<file path="src/rtl/dm_access_arbiter_if.sv">
// Bus bundle between the two requesters (C = CPU MEM stage, X = bridge),
// the data-memory arbiter and the single-port DM array.
//
// Handshake: a requester raises *_req with we/addr/size/wdata stable and
// holds them until the one-cycle *_ack pulse. *_err and *_rdata are valid
// only while *_ack is high and read as 0 otherwise. After the ack cycle the
// requester may drop *_req or present a new request. The memory side samples
// mem_en/mem_we/mem_addr/mem_be/mem_wdata on the rising edge; mem_rdata is
// valid MEM_LAT cycles later.
interface dm_access_arbiter_if #(
  parameter int ADDR_W = 12
);
  logic              c_req;
  logic              c_we;
  logic [ADDR_W-1:0] c_addr;
  logic [1:0]        c_size;
  logic [31:0]       c_wdata;
  logic              c_ack;
  logic              c_err;
  logic [31:0]       c_rdata;
  logic              c_stall;

  logic              x_req;
  logic              x_we;
  logic [ADDR_W-1:0] x_addr;
  logic [1:0]        x_size;
  logic [31:0]       x_wdata;
  logic              x_ack;
  logic              x_err;
  logic [31:0]       x_rdata;
  logic              x_stall;

  logic              mem_en;
  logic              mem_we;
  logic [ADDR_W-3:0] mem_addr;
  logic [3:0]        mem_be;
  logic [31:0]       mem_wdata;
  logic [31:0]       mem_rdata;

  // Arbiter view.
  modport slave (
    input  c_req, c_we, c_addr, c_size, c_wdata,
    input  x_req, x_we, x_addr, x_size, x_wdata,
    input  mem_rdata,
    output c_ack, c_err, c_rdata, c_stall,
    output x_ack, x_err, x_rdata, x_stall,
    output mem_en, mem_we, mem_addr, mem_be, mem_wdata
  );

  // Requester / memory-model view.
  modport master (
    output c_req, c_we, c_addr, c_size, c_wdata,
    output x_req, x_we, x_addr, x_size, x_wdata,
    output mem_rdata,
    input  c_ack, c_err, c_rdata, c_stall,
    input  x_ack, x_err, x_rdata, x_stall,
    input  mem_en, mem_we, mem_addr, mem_be, mem_wdata
  );
endinterface

</file>
<file path="src/rtl/dm_access_arbiter.sv">
// Data-memory access arbiter: shares one single-port DM between port C
// and port X. Latches one request, checks alignment, builds byte enables
// and lane-replicated write data, waits MEM_LAT cycles and returns a
// one-cycle ack with right-aligned zero-extended read data.
// Optional macro DM_ARB_RR_EN: round-robin tie-break instead of fixed
// C-first priority.
module dm_access_arbiter #(
  parameter int ADDR_W  = 12,
  parameter int MEM_LAT = 1
) (
  input  logic                clk,
  input  logic                reset_n,
  dm_access_arbiter_if.slave  bus,
  output logic                busy,
  output logic [1:0]          dbg_state
);

  typedef enum logic [1:0] {
    S_IDLE  = 2'd0,
    S_ISSUE = 2'd1,
    S_WAIT  = 2'd2,
    S_RESP  = 2'd3
  } state_t;

  state_t            state, state_nx;
  logic              owner_q;    // 0 = port C, 1 = port X
  logic              we_q;
  logic [ADDR_W-1:0] addr_q;
  logic [1:0]        size_q;
  logic [31:0]       wdata_q;
  logic              err_q;
  logic [31:0]       rdata_q;
  logic [3:0]        cnt_q;

  logic              any_req;
  logic              sel_x;
  logic              r_we;
  logic [ADDR_W-1:0] r_addr;
  logic [1:0]        r_size;
  logic [31:0]       r_wdata;
  logic              illegal;
  logic [3:0]        be;
  logic [31:0]       wd;
  logic [31:0]       rd_ext;

  assign any_req = bus.c_req | bus.x_req;

`ifdef DM_ARB_RR_EN
  logic rr_q;  // last granted port; starts at X so C wins the first tie

  // Tie goes to the port that was not granted last; a lone requester always wins.
  always_comb begin
    if (bus.c_req && bus.x_req) sel_x = ~rr_q;
    else                        sel_x = ~bus.c_req;
  end

  // Pointer follows every accept, including accepts that end in an error.
  always_ff @(posedge clk or negedge reset_n) begin
    if (!reset_n)                         rr_q <= 1'b1;
    else if (state == S_IDLE && any_req)  rr_q <= sel_x;
  end
`else
  // Fixed priority: X is served only while C is not requesting.
  always_comb sel_x = ~bus.c_req;
`endif

  // Select the granted port's request and classify its alignment.
  always_comb begin
    r_we    = sel_x ? bus.x_we    : bus.c_we;
    r_addr  = sel_x ? bus.x_addr  : bus.c_addr;
    r_size  = sel_x ? bus.x_size  : bus.c_size;
    r_wdata = sel_x ? bus.x_wdata : bus.c_wdata;
    illegal = (r_size == 2'd0) ||
              (r_size == 2'd2 && r_addr[0]) ||
              (r_size == 2'd3 && r_addr[1:0] != 2'b00);
  end

  // Byte enables and lane-replicated store data from the latched request.
  always_comb begin
    be = 4'b1111;
    wd = wdata_q;
    case (size_q)
      2'd1: begin
        be = 4'b0001 << addr_q[1:0];
        wd = {4{wdata_q[7:0]}};
      end
      2'd2: begin
        be = addr_q[1] ? 4'b1100 : 4'b0011;
        wd = {2{wdata_q[15:0]}};
      end
      default: ;
    endcase
  end

  // Right-align and zero-extend the addressed lane(s) of the memory word.
  always_comb begin
    rd_ext = bus.mem_rdata;
    case (size_q)
      2'd1: begin
        case (addr_q[1:0])
          2'd0:    rd_ext = {24'd0, bus.mem_rdata[7:0]};
          2'd1:    rd_ext = {24'd0, bus.mem_rdata[15:8]};
          2'd2:    rd_ext = {24'd0, bus.mem_rdata[23:16]};
          default: rd_ext = {24'd0, bus.mem_rdata[31:24]};
        endcase
      end
      2'd2:    rd_ext = addr_q[1] ? {16'd0, bus.mem_rdata[31:16]}
                                  : {16'd0, bus.mem_rdata[15:0]};
      default: ;
    endcase
  end

  // State register; reset aborts any access in flight.
  always_ff @(posedge clk or negedge reset_n) begin
    if (!reset_n) state <= S_IDLE;
    else          state <= state_nx;
  end

  // Next-state: misaligned requests skip the memory and answer next cycle.
  always_comb begin
    state_nx = state;
    case (state)
      S_IDLE:  if (any_req) state_nx = illegal ? S_RESP : S_ISSUE;
      S_ISSUE: state_nx = S_WAIT;
      S_WAIT:  if (cnt_q == 4'd1) state_nx = S_RESP;
      S_RESP:  state_nx = S_IDLE;
      default: state_nx = S_IDLE;
    endcase
  end

  // Request latch, latency counter and response capture.
  always_ff @(posedge clk or negedge reset_n) begin
    if (!reset_n) begin
      owner_q <= 1'b0;
      we_q    <= 1'b0;
      addr_q  <= '0;
      size_q  <= 2'd0;
      wdata_q <= 32'd0;
      err_q   <= 1'b0;
      rdata_q <= 32'd0;
      cnt_q   <= 4'd0;
    end else begin
      case (state)
        S_IDLE: begin
          if (any_req) begin
            owner_q <= sel_x;
            we_q    <= r_we;
            addr_q  <= r_addr;
            size_q  <= r_size;
            wdata_q <= r_wdata;
            err_q   <= illegal;
            rdata_q <= 32'd0;
          end
        end
        S_ISSUE: cnt_q <= 4'(MEM_LAT);
        S_WAIT: begin
          cnt_q <= cnt_q - 4'd1;
          if (cnt_q == 4'd1) rdata_q <= we_q ? 32'd0 : rd_ext;
        end
        default: ;
      endcase
    end
  end

  // Outputs decoded from state; everything idles at 0.
  always_comb begin
    bus.mem_en    = 1'b0;
    bus.mem_we    = 1'b0;
    bus.mem_addr  = '0;
    bus.mem_be    = 4'b0000;
    bus.mem_wdata = 32'd0;
    bus.c_ack     = 1'b0;
    bus.c_err     = 1'b0;
    bus.c_rdata   = 32'd0;
    bus.x_ack     = 1'b0;
    bus.x_err     = 1'b0;
    bus.x_rdata   = 32'd0;
    if (state == S_ISSUE) begin
      bus.mem_en    = 1'b1;
      bus.mem_we    = we_q;
      bus.mem_addr  = addr_q[ADDR_W-1:2];
      bus.mem_be    = be;
      bus.mem_wdata = wd;
    end
    if (state == S_RESP) begin
      if (owner_q) begin
        bus.x_ack   = 1'b1;
        bus.x_err   = err_q;
        bus.x_rdata = rdata_q;
      end else begin
        bus.c_ack   = 1'b1;
        bus.c_err   = err_q;
        bus.c_rdata = rdata_q;
      end
    end
    bus.c_stall = bus.c_req & ~(state == S_RESP && !owner_q);
    bus.x_stall = bus.x_req & ~(state == S_RESP &&  owner_q);
    busy        = (state != S_IDLE);
    dbg_state   = state;
  end

endmodule

</file>
<file path="src/flat_wrapper.sv">
// flat-port wrapper written by rule: the top's interface ports become plain ports
module dm_access_arbiter_flat 
#(
  parameter int ADDR_W  = 12,
  parameter int MEM_LAT = 1
)
  (clk, reset_n, busy, dbg_state, bus_c_req, bus_c_we, bus_c_addr, bus_c_size, bus_c_wdata, bus_x_req, bus_x_we, bus_x_addr, bus_x_size, bus_x_wdata, bus_mem_rdata, bus_c_ack, bus_c_err, bus_c_rdata, bus_c_stall, bus_x_ack, bus_x_err, bus_x_rdata, bus_x_stall, bus_mem_en, bus_mem_we, bus_mem_addr, bus_mem_be, bus_mem_wdata);
  dm_access_arbiter_if #(.ADDR_W(ADDR_W)) bus_i ();
  input  logic clk;
  input  logic reset_n;
  output logic busy;
  output logic [1:0] dbg_state;
  input wire logic [$bits(bus_i.c_req)-1:0] bus_c_req;
  input wire logic [$bits(bus_i.c_we)-1:0] bus_c_we;
  input wire logic [$bits(bus_i.c_addr)-1:0] bus_c_addr;
  input wire logic [$bits(bus_i.c_size)-1:0] bus_c_size;
  input wire logic [$bits(bus_i.c_wdata)-1:0] bus_c_wdata;
  input wire logic [$bits(bus_i.x_req)-1:0] bus_x_req;
  input wire logic [$bits(bus_i.x_we)-1:0] bus_x_we;
  input wire logic [$bits(bus_i.x_addr)-1:0] bus_x_addr;
  input wire logic [$bits(bus_i.x_size)-1:0] bus_x_size;
  input wire logic [$bits(bus_i.x_wdata)-1:0] bus_x_wdata;
  input wire logic [$bits(bus_i.mem_rdata)-1:0] bus_mem_rdata;
  output wire logic [$bits(bus_i.c_ack)-1:0] bus_c_ack;
  output wire logic [$bits(bus_i.c_err)-1:0] bus_c_err;
  output wire logic [$bits(bus_i.c_rdata)-1:0] bus_c_rdata;
  output wire logic [$bits(bus_i.c_stall)-1:0] bus_c_stall;
  output wire logic [$bits(bus_i.x_ack)-1:0] bus_x_ack;
  output wire logic [$bits(bus_i.x_err)-1:0] bus_x_err;
  output wire logic [$bits(bus_i.x_rdata)-1:0] bus_x_rdata;
  output wire logic [$bits(bus_i.x_stall)-1:0] bus_x_stall;
  output wire logic [$bits(bus_i.mem_en)-1:0] bus_mem_en;
  output wire logic [$bits(bus_i.mem_we)-1:0] bus_mem_we;
  output wire logic [$bits(bus_i.mem_addr)-1:0] bus_mem_addr;
  output wire logic [$bits(bus_i.mem_be)-1:0] bus_mem_be;
  output wire logic [$bits(bus_i.mem_wdata)-1:0] bus_mem_wdata;
  assign bus_i.c_req = bus_c_req;
  assign bus_i.c_we = bus_c_we;
  assign bus_i.c_addr = bus_c_addr;
  assign bus_i.c_size = bus_c_size;
  assign bus_i.c_wdata = bus_c_wdata;
  assign bus_i.x_req = bus_x_req;
  assign bus_i.x_we = bus_x_we;
  assign bus_i.x_addr = bus_x_addr;
  assign bus_i.x_size = bus_x_size;
  assign bus_i.x_wdata = bus_x_wdata;
  assign bus_i.mem_rdata = bus_mem_rdata;
  assign bus_c_ack = bus_i.c_ack;
  assign bus_c_err = bus_i.c_err;
  assign bus_c_rdata = bus_i.c_rdata;
  assign bus_c_stall = bus_i.c_stall;
  assign bus_x_ack = bus_i.x_ack;
  assign bus_x_err = bus_i.x_err;
  assign bus_x_rdata = bus_i.x_rdata;
  assign bus_x_stall = bus_i.x_stall;
  assign bus_mem_en = bus_i.mem_en;
  assign bus_mem_we = bus_i.mem_we;
  assign bus_mem_addr = bus_i.mem_addr;
  assign bus_mem_be = bus_i.mem_be;
  assign bus_mem_wdata = bus_i.mem_wdata;
  dm_access_arbiter #(.ADDR_W(ADDR_W), .MEM_LAT(MEM_LAT)) u_core (.clk(clk), .reset_n(reset_n), .bus(bus_i), .busy(busy), .dbg_state(dbg_state));
endmodule
</file>
<file path="config.mk">
export PLATFORM = asap7
export DESIGN_NAME = dm_access_arbiter_flat
export DESIGN_NICKNAME = d
export VERILOG_FILES = /design/src/rtl/dm_access_arbiter_if.sv /design/src/rtl/dm_access_arbiter.sv /design/src/flat_wrapper.sv
export SDC_FILE = /design/constraint.sdc
export NUM_CORES = 1
export LEC_CHECK = 0
export CORE_ASPECT_RATIO = 1.25
export CORE_MARGIN = 0.75
export CORE_UTILIZATION = 35
export CORNER = WC
export CTS_BUF_LIST = BUFx8_ASAP7_75t_R
export CTS_CLUSTER_SIZE = 24
export DETAILED_ROUTE_END_ITERATION = 7
export DONT_BUFFER_PORTS = 1
export SYNTH_ARGS = -nofsm -noshare
export SYNTH_HDL_FRONTEND = slang
export SYNTH_SLANG_ARGS = --single-unit
</file>
<file path="constraint.sdc">
# times in ps, capacitances in fF
create_clock -name clk -period 750 [get_ports clk]
set_input_delay 75 -clock clk [delete_from_list [all_inputs] [get_ports clk]]
set_output_delay 75 -clock clk [all_outputs]
set_load 5 [all_outputs]
</file>
==> results.py, run 1 <==
metrics = {
    "critical_path": {
        "worst_path_largest_cell_delay_ps": 159,
        "r2r-end": "u_core.rdata_q[31]",
        "reg2reg_from": "u_core.dbg_state[0]",
        "crit_end": "bus_mem_wdata[6]",
        "critical_path.top_delay_family": "buffers and inverters",
        "reg2reg_depth": 6,
        "required_ps": 675,
        "worstSetupPathType": "register to primary output",
        "cp-start-kind": "register",
        "slowest_stage": "DFFASRHQNx1",
        "worstPathMaxFanout": 20,
        "crit_start": "u_core.dbg_state[0]",
        "reg2reg_slack_ps": 190,
        "crit_path_end_kind": "primary output",
        "worstPathCellList": "INVx2 -> NAND2x1 -> BUFx2 -> NOR2x1",
        "worstPathArrival_ps": 564,
        "worstPathBufferInverterCount": 2,
        "crit_cells": 4,
    },
    "detailed_routing": {
        "wl_m3_mm": 1.07,
        "wl_m4_um": 269,
        "wl_per_cell_um": 2.47,
        "wl_m2_um": 772,
        "drt-initial-drc-count": 186,
        "routed_via_density": 7.11,
        "ant_nets": 0,
        "drtPass1Iterations": 6,
        "routed_wl_mm": 2.28,
        "vias": 6573,
        "drc": 0,
    },
    "grt": {
        "grt_usage_pct": 8.66,
        "first_global_vias": 6158,
        "grt_max_degree": 88,
        "grt_pass1_wl_mm": 3.39,
        "overflow": 0,
    },
    "die": {
        "ios": 251,
        "fp-row-count": 67,
        "die_area_um2": 318,
        "die_h_um": 19.7,
        "core_area_um2": 264,
        "die_width_um": 16.1,
        "start_util_pct": 35.3,
    },
    "placed_design": {
        "pre_cts_ws_ps": 188,
        "place.gp.congestion": 0.562,
        "io_buffers": 0,
        "place_hpwl_mm": 1.74,
    },
    "logic_synthesis": {
        "ys_warn_count": 1,
        "syn_avg_cell_area_um2": 0.123,
        "synth_cell_types": 36,
        "ys_seq_elements": 87,
        "synthTopCellsByArea": "DFFASRHQNx1 35%, OA211x2 10%, NOR2x1 8.9%, NAND2x1 8.3%, AOI21x1 5.5%",
        "synth_cells": 760,
        "synth_commonest_cells": "109 x INVx1, 95 x NOR2x1, 88 x NAND2x1",
        "netlist_area_um2": 93.2,
        "yosysMostFrequentCell": "INVx1",
        "yosysTopAreaCellShare_pct": 35.4,
        "yosysTopAreaCell": "DFFASRHQNx1",
        "seq_area_frac_synth_pct": 35.4,
        "ys.flop_type": "DFFASRHQNx1",
        "async_flop_share_pct": 100,
    },
    "clock_network": {
        "cts_setup_buffers": 0,
        "htree_levels": 3,
        "cts_buffer_depth": 2,
        "cts.sinks": 87,
        "clk_pin_slew_ps": 26,
        "cts_root_buf": "BUFx8",
        "cts_buffers": 9,
        "cts_hold_buffers": 16,
        "clk_latency_ps": 79,
        "cts_tree": "done",
    },
    "sta": {
        "min_period_over_period_pct": 85.2,
        "timing.final.crit_period_ps": 639,
        "finalHoldViolations": 0,
        "fmax_mhz": 1570,
        "tightest_slew_ps": 245,
        "rsz0062_at_grt": "false",
        "holdWs_ps": 17.9,
        "skew_ps": 3.76,
        "slew-limit-headroom_pct": 23.5,
        "setup-tns-final_ps": 0,
        "final.setup.worst_slack_ps": 111,
        "slew_violations": 0,
        "setup_viol": 0,
    },
    "run_status": {
        "outcome": "completed",
    },
    "pwr": {
        "power.leakage_uw": 0.862,
        "p_per_area_nw_per_um2": 7430,
        "irDropWorstVdd_mv": 1.76,
    },
    "cells_and_area": {
        "layout.nets": 915,
        "syn_to_final_growth_pct": 4.10,
        "diodes": 0,
        "final_layout_size_suffix_gt1_share_pct": 24.4,
    },
    "worst_hold_path": {
        "hold_path_class": "primary input to asynchronous set/reset pin",
    },
    "flow_run": {
        "maxCapViolations": 0,
    },
}
==> worst min path at each step <==
stage,start,to,slack [ps],depth (start not counted)
after global routing,bus_mem_rdata[31],u_core.rdata_q[31],14,2
after floorplan,reset_n,u_core.addr_q[0],47,0
after global placement,reset_n,u_core.cnt_q[0],51,0
final,reset_n,u_core.cnt_q[0],18,1
after detailed placement,reset_n,u_core.cnt_q[0],51,0
after CTS,bus_mem_rdata[31],u_core.rdata_q[31],16,2
==> layout make-up <==
cell class / instances / area [µm²]
multi-input combinational: 456 / 46.5
timing repair buffer: 24 / 1.92
clock inverter: 5 / 0.394
inverter: 120 / 5.55
tap: 134 / 3.91
clock buffer: 11 / 1.92
sequential: 87 / 33.0
tie: 87 / 3.81
fill: 1386 / 167
==> sequential cells by signal (all words and copies together), names as in the netlist <==
signal,count
u_core.size_q,2
u_core.dbg_state,2
u_core.we_q,1
u_core.wdata_q,32
u_core.rdata_q,32
u_core.addr_q,12
u_core.cnt_q,4
u_core.err_q,1
u_core.owner_q,1
==> kinds of logic (layout without fill, tap and decap cells) <==
logic type,count (synthesis),in the layout,synth area share [%]
flip-flops,87,87,35.4
AND/OR/NAND/NOR,234,234,22.5
other,1,87,0.0469
AO/OA/AOI/OAI,220,220,27.1
buffers and inverters,216,160,14.6
XOR/XNOR,2,2,0.344
==> per-layer routing <==
metal  track usage, %  share of wire [%]
M7                  0                  0
M6                  0                  0
M5               4.11                7.4
M4               4.29                 12
M3               16.9                 47
M2               17.2                 34
==> through the flow <==
stage               util, %  cell area [µm²]  power, µW  cells
global route           36.8             97.0        755    924
floorplan                 -             96.9        648    846
CTS                    36.8             97.0        727    924
detailed placement     35.4             93.4        643    892
finish                 36.8             97.0        721    924
global placement       35.4             93.4        641    892
==> report_power, final <==
part	internal [µW]	switching [µW]	leakage, µW
clock network	41.3	39.6	0.0423
registers	183	70.8	0.204
logic	150	236	0.615
==> layout by cell type, fill, tap and decap left out, types with 4 or more instances in the layout <==
master	count
AND3x1	5
AO22x1	7
NAND2x1	88
AO22x2	10
AO21x1	25
INVx1	110
OAI21x1	4
OR3x1	11
TIEHIx1	87
OA211x2	80
AND2x2	14
OR2x2	10
INVx4	4
AND4x1	4
BUFx2	20
NOR2x1	95
INVx2	5
INVx3	4
DFFASRHQNx1	87
AOI21x1	44
OA21x2	20
BUFx8	12
AO32x1	26
==> worst register-to-register path, stage by stage, from the launching register on <==
cell and delay [ps]:
DFFASRHQNx1 159, INVx2 75, OR3x2 101, NAND3x2 103, INVx4 42, AND4x1 36, AO21x2 38
Power figures use the tool's default switching activity.
==> run 2: changes to the inputs <==
- CORE_ASPECT_RATIO: 1.25 -> unset
- CORE_MARGIN: 0.75 -> unset
==> results.py, run 2 (synthesized netlist as in run 1, its figures left out) <==
metrics = {
    "pwr": {
        "combPwrFrac_pct": 53.7,
        "power_frac_seq_pct": 35.1,
        "power.switching_uw": 348,
        "power.leakage_uw": 0.862,
        "p_per_area_nw_per_um2": 7470,
        "irDropWorstVdd_mv": 1.96,
        "clkPwrFrac_pct": 11.2,
        "p_int_uw": 373,
        "totalPowerFinal_uw": 722,
        "p_sw_share_pct": 48.2,
    },
    "critical_path": {
        "required_ps": 675,
        "crit_path_end_kind": "primary output",
        "reg2reg_slack_ps": 191,
        "worstPathMaxFanout": 20,
        "cp-start-kind": "register",
        "worstSetupPathType": "register to primary output",
        "reg2reg_from": "u_core.dbg_state[0]",
        "r2r-end": "u_core.wdata_q[6]",
        "reg2reg_depth": 6,
        "worstPathArrival_ps": 570,
    },
    "detailed_routing": {
        "wl_per_cell_um": 2.58,
        "wl_m4_um": 319,
        "vias": 6610,
        "highest_layer": "M5",
        "ant_nets": 0,
        "routed_via_density": 7.26,
        "drtPass1Iterations": 4,
        "wl_m3_mm": 1.00,
        "wl_m2_um": 873,
        "drc": 0,
        "routed_wl_mm": 2.35,
        "drt-initial-drc-count": 217,
    },
    "run_status": {
        "outcome": "completed",
    },
    "die": {
        "die_width_um": 18.3,
        "die_area_um2": 335,
        "ios": 251,
        "die_h_um": 18.3,
        "fp-row-count": 60,
        "core_area_um2": 263,
        "start_util_pct": 35.4,
    },
    "grt": {
        "first_global_vias": 5992,
        "grt_usage_pct": 8.16,
        "grt_max_degree": 88,
        "overflow": 0,
        "grt_pass1_wl_mm": 3.44,
    },
    "sta": {
        "tightest_slew_ps": 224,
        "rsz0062_at_grt": "false",
        "slew-limit-headroom_pct": 29.9,
        "fmax_mhz": 1550,
        "setup_viol": 0,
        "slew_violations": 0,
        "setup-tns-final_ps": 0,
        "skew_ps": 4.56,
        "min_period_over_period_pct": 85.9,
        "holdWs_ps": 13.9,
        "timing.final.crit_period_ps": 645,
        "finalHoldViolations": 0,
        "final.setup.worst_slack_ps": 105,
    },
    "clock_network": {
        "cts_root_buf": "BUFx8",
        "cts.sinks": 87,
        "clk_latency_ps": 78,
        "htree_levels": 3,
        "cts_tree": "done",
        "cts_setup_buffers": 0,
        "cts_buffer_depth": 2,
        "cts_buffers": 9,
        "clk_pin_slew_ps": 27,
        "cts_hold_buffers": 16,
    },
    "placed_design": {
        "place.gp.congestion": 0.573,
        "place_hpwl_mm": 1.77,
        "io_buffers": 0,
        "pre_cts_ws_ps": 190,
    },
    "cells_and_area": {
        "syn_to_final_growth_pct": 3.68,
        "largestRegisters": "u_core.rdata_q x32, u_core.wdata_q x32, u_core.addr_q x12",
        "fillers": 1355,
        "final_cell_mix": "110 x INVx1, 95 x NOR2x1, 88 x NAND2x1",
        "layout.nets": 915,
        "final_common_cell": "INVx1",
        "diodes": 0,
        "final_layout_size_suffix_gt1_share_pct": 24.4,
    },
    "worst_hold_path": {
        "hold_path_class": "primary input to asynchronous set/reset pin",
    },
    "flow_run": {
        "maxCapViolations": 0,
    },
}
run 2: cell types whose count changed in the layout (fill, tap and decap cells not counted):
| cell | delta |
|---|---|
| BUFx3 | +1 |
| BUFx2 | -1 |
| INVx5 | -2 |
| INVx4 | +4 |
| INVx3 | -2 |
run 2: worst max-delay path by stage:
| stage | end | start | cells after the start |
|---|---|---|---|
| CTS | bus_mem_we | u_core.dbg_state[0] | 4 |
| detailed placement | bus_mem_we | u_core.dbg_state[0] | 4 |
| global route | bus_mem_wdata[4] | u_core.dbg_state[0] | 4 |
| global placement | bus_mem_wdata[6] | u_core.dbg_state[0] | 4 |
| finish | bus_mem_be[0] | u_core.dbg_state[0] | 4 |
| floorplan | bus_mem_wdata[14] | u_core.size_q[0] | 7 |
run 2: power groups by stage:
| stage | combinational (µW) | clock (µW) | sequential (µW) |
|---|---|---|---|
| final | 388 | 81.0 | 253 |
| after global routing | 409 | 85.8 | 259 |
| after CTS | 391 | 82.6 | 254 |
| after detailed placement | 387 | 0 | 256 |
| after global placement | 385 | 0 | 256 |
| after floorplan | 420 | 0 | 228 |
run 2: cell type report:
type | instances | area, µm² | area share (%)
multi-input cells | 456 | 46.5 | 48.1
flip-flops and latches | 87 | 33.0 | 34.1
inverters | 120 | 5.55 | 5.75
tie cells | 87 | 3.81 | 3.94
well taps | 120 | 3.50 | 3.62
repair buffers | 24 | 1.94 | 2.01
clock buffers | 11 | 1.92 | 1.99
clock inverters | 5 | 0.394 | 0.407
run 2: critical path, cell delays in order (launching register included):
cell	delay (ps)
DFFASRHQNx1	157
INVx2	72
NAND2x1	49
BUFx2	113
NOR2x1	91
run 2: per-stage QoR:
step / utilization, % / instance area (µm²) / cells
after floorplan: - / 96.9 / 846
after detailed placement: 35.3 / 93.0 / 878
after global routing: 36.7 / 96.6 / 910
final: 36.7 / 96.6 / 910
after CTS: 36.7 / 96.6 / 910
after global placement: 35.3 / 93.0 / 878
run 2: routing by layer:
layer / vias up / global-route usage (%)
M7: - / 0
M6: 0 / 0
M5: 0 / 3.65
M4: 121 / 4.77
M3: 478 / 14.1
M2: 3577 / 18.1
M1: 2434 / -
==> run 3: changes to the inputs <==
- CORE_MARGIN: unset -> 2
- CORE_UTILIZATION: 35 -> 50
- PLACE_DENSITY: unset -> 0.68
==> results.py, run 3 (synthesized netlist as in run 1, its figures left out) <==
metrics = {
    "flow_run": {
        "maxCapViolations": 0,
    },
    "clock_network": {
        "cts_buffers": 9,
        "cts_tree": "done",
        "cts_buffer_depth": 2,
        "clk_latency_ps": 77,
        "cts_setup_buffers": 0,
        "htree_levels": 3,
        "cts.sinks": 87,
        "cts_root_buf": "BUFx8",
        "clk_pin_slew_ps": 27,
    },
    "critical_path": {
        "crit_path_end_kind": "primary output",
        "worstPathMaxFanout": 20,
        "required_ps": 675,
        "reg2reg_slack_ps": 196,
        "cp-start-kind": "register",
        "worstPathArrival_ps": 563,
        "reg2reg_from": "u_core.dbg_state[0]",
        "reg2reg_depth": 6,
        "r2r-end": "u_core.wdata_q[19]",
        "worstSetupPathType": "register to primary output",
    },
    "placed_design": {
        "post-place-cells": 856,
        "place_area_um2": 92.4,
        "io_buffers": 0,
        "place.gp.congestion": 0.596,
        "place_hpwl_mm": 1.95,
    },
    "cells_and_area": {
        "final_cells": 889,
        "final_cell_mix": "109 x INVx1, 95 x NOR2x1, 88 x NAND2x1",
        "final_common_cell": "INVx1",
        "final_area_um2": 95.9,
        "diodes": 0,
        "syn_to_final_growth_pct": 2.96,
        "final_layout_size_suffix_gt1_share_pct": 24.7,
        "largestRegisters": "u_core.rdata_q x32, u_core.wdata_q x32, u_core.addr_q x12",
        "layout.nets": 916,
    },
    "sta": {
        "rsz0062_at_grt": "false",
        "min_period_over_period_pct": 85.1,
        "fmax_mhz": 1570,
        "timing.final.crit_period_ps": 638,
        "skew_ps": 4.32,
        "setup-tns-final_ps": 0,
        "finalHoldViolations": 0,
        "slew_violations": 0,
        "tightest_slew_ps": 313,
        "slew-limit-headroom_pct": 2.29,
        "setup_viol": 0,
    },
    "pwr": {
        "p_sw_share_pct": 48.6,
        "clkPwrFrac_pct": 10.5,
        "p_int_uw": 368,
        "p_per_area_nw_per_um2": 7480,
        "power_frac_seq_pct": 35.3,
        "combPwrFrac_pct": 54.1,
        "irDropWorstVdd_mv": 1.92,
        "power.switching_uw": 349,
        "power.leakage_uw": 0.861,
    },
    "grt": {
        "overflow": 0,
        "grt_usage_pct": 9.26,
        "grt_pass1_wl_mm": 3.62,
        "first_global_vias": 6293,
        "grt_max_degree": 88,
    },
    "die": {
        "ios": 251,
        "core_area_um2": 179,
        "fp-row-count": 49,
        "start_util_pct": 52.0,
        "die_width_um": 17.7,
        "die_h_um": 17.7,
        "die_area_um2": 312,
    },
    "detailed_routing": {
        "drtPass1Iterations": 4,
        "wl_m2_um": 794,
        "ant_nets": 0,
        "drt-initial-drc-count": 299,
        "wl_per_cell_um": 2.77,
        "routed_wl_mm": 2.46,
        "wl_m4_um": 354,
        "wl_m3_mm": 1.13,
        "vias": 6685,
        "routed_via_density": 7.52,
        "drc": 0,
    },
    "worst_hold_path": {
        "hold_path_class": "primary input to asynchronous set/reset pin",
    },
    "run_status": {
        "outcome": "completed",
    },
}
==> run 3: cell count changes in the layout (fill, tap and decap cells not counted) <==
cell	change
BUFx6f	+1
BUFx2	+1
INVx1	-1
INVx3	+1
BUFx8	-2
BUFx3	-1
INVx2	+3
INVx4	-4
INVx5	+1
INVx6	+2
==> run 3: worst max path at each step <==
stage / from / end / slack, ps / cells past startpoint
6_report: u_core.dbg_state[0] / bus_mem_wdata[4] / 112 / 4
5_1_grt: u_core.dbg_state[0] / bus_mem_wdata[4] / 84 / 4
4_1_cts: u_core.dbg_state[0] / bus_mem_wdata[3] / 110 / 4
3_5_place_dp: u_core.dbg_state[0] / u_core.rdata_q[31] / 202 / 6
3_3_place_gp: u_core.dbg_state[0] / u_core.rdata_q[31] / 209 / 6
2_1_floorplan: u_core.size_q[0] / bus_mem_wdata[14] / 299 / 7
==> run 3: timing repair <==
action | 4_1_cts | 5_1_grt
endpoints found under the hold margin | 102 | 1
endpoints found under the setup margin | 0 | 0
hold buffers | 16 | 1
==> run 3: power by group through the flow <==
| stage | logic [µW] | clock network, µW | registers (µW) |
|---|---|---|---|
| 5_1_grt | 408 | 80.4 | 259 |
| 3_5_place_dp | 386 | 0 | 256 |
| 3_3_place_gp | 381 | 0 | 254 |
| 4_1_cts | 390 | 76.7 | 254 |
| 6_report | 388 | 75.5 | 254 |
| 2_1_floorplan | 420 | 0 | 228 |
==> run 3: final cells by class <==
cell class	count	area, µm²
fillers	971	83.4
clock buffers	9	1.57
flip-flops and latches	87	33.0
clock inverters	7	0.583
multi-input cells	456	46.5
inverters	120	5.55
tie cells	87	3.81
well taps	98	2.86
repair buffers	25	2.07
==> run 3: routing by layer <==
| metal | global-route usage, % | share of wire [%] | vias to the layer above |
|---|---|---|---|
| M3 | 18.0 | 46 | 576 |
| M6 | 0 | 0 | 0 |
| M1 | - | - | 2436 |
| M4 | 5.00 | 14 | 144 |
| M7 | 0 | 0 | - |
| M5 | 4.07 | 7.6 | 0 |
| M2 | 18.5 | 32 | 3529 |
==> run 3: through the flow <==
step,hold WS [ps],setup slack [ps],util (%),total power (µW)
after detailed placement,50.2,202,51.5,642
after global routing,17.8,83.5,53.5,747
after CTS,18.8,110,53.5,721
after floorplan,46.8,299,-,648
final,20.7,112,53.5,717
after global placement,50.8,209,51.5,635
==> run 3: worst max-delay path, stage by stage (launching register included) <==
cell and delay, ps:
DFFASRHQNx1 159, INVx2 72, NAND2x1 44, BUFx2 104, NOR2x1 90
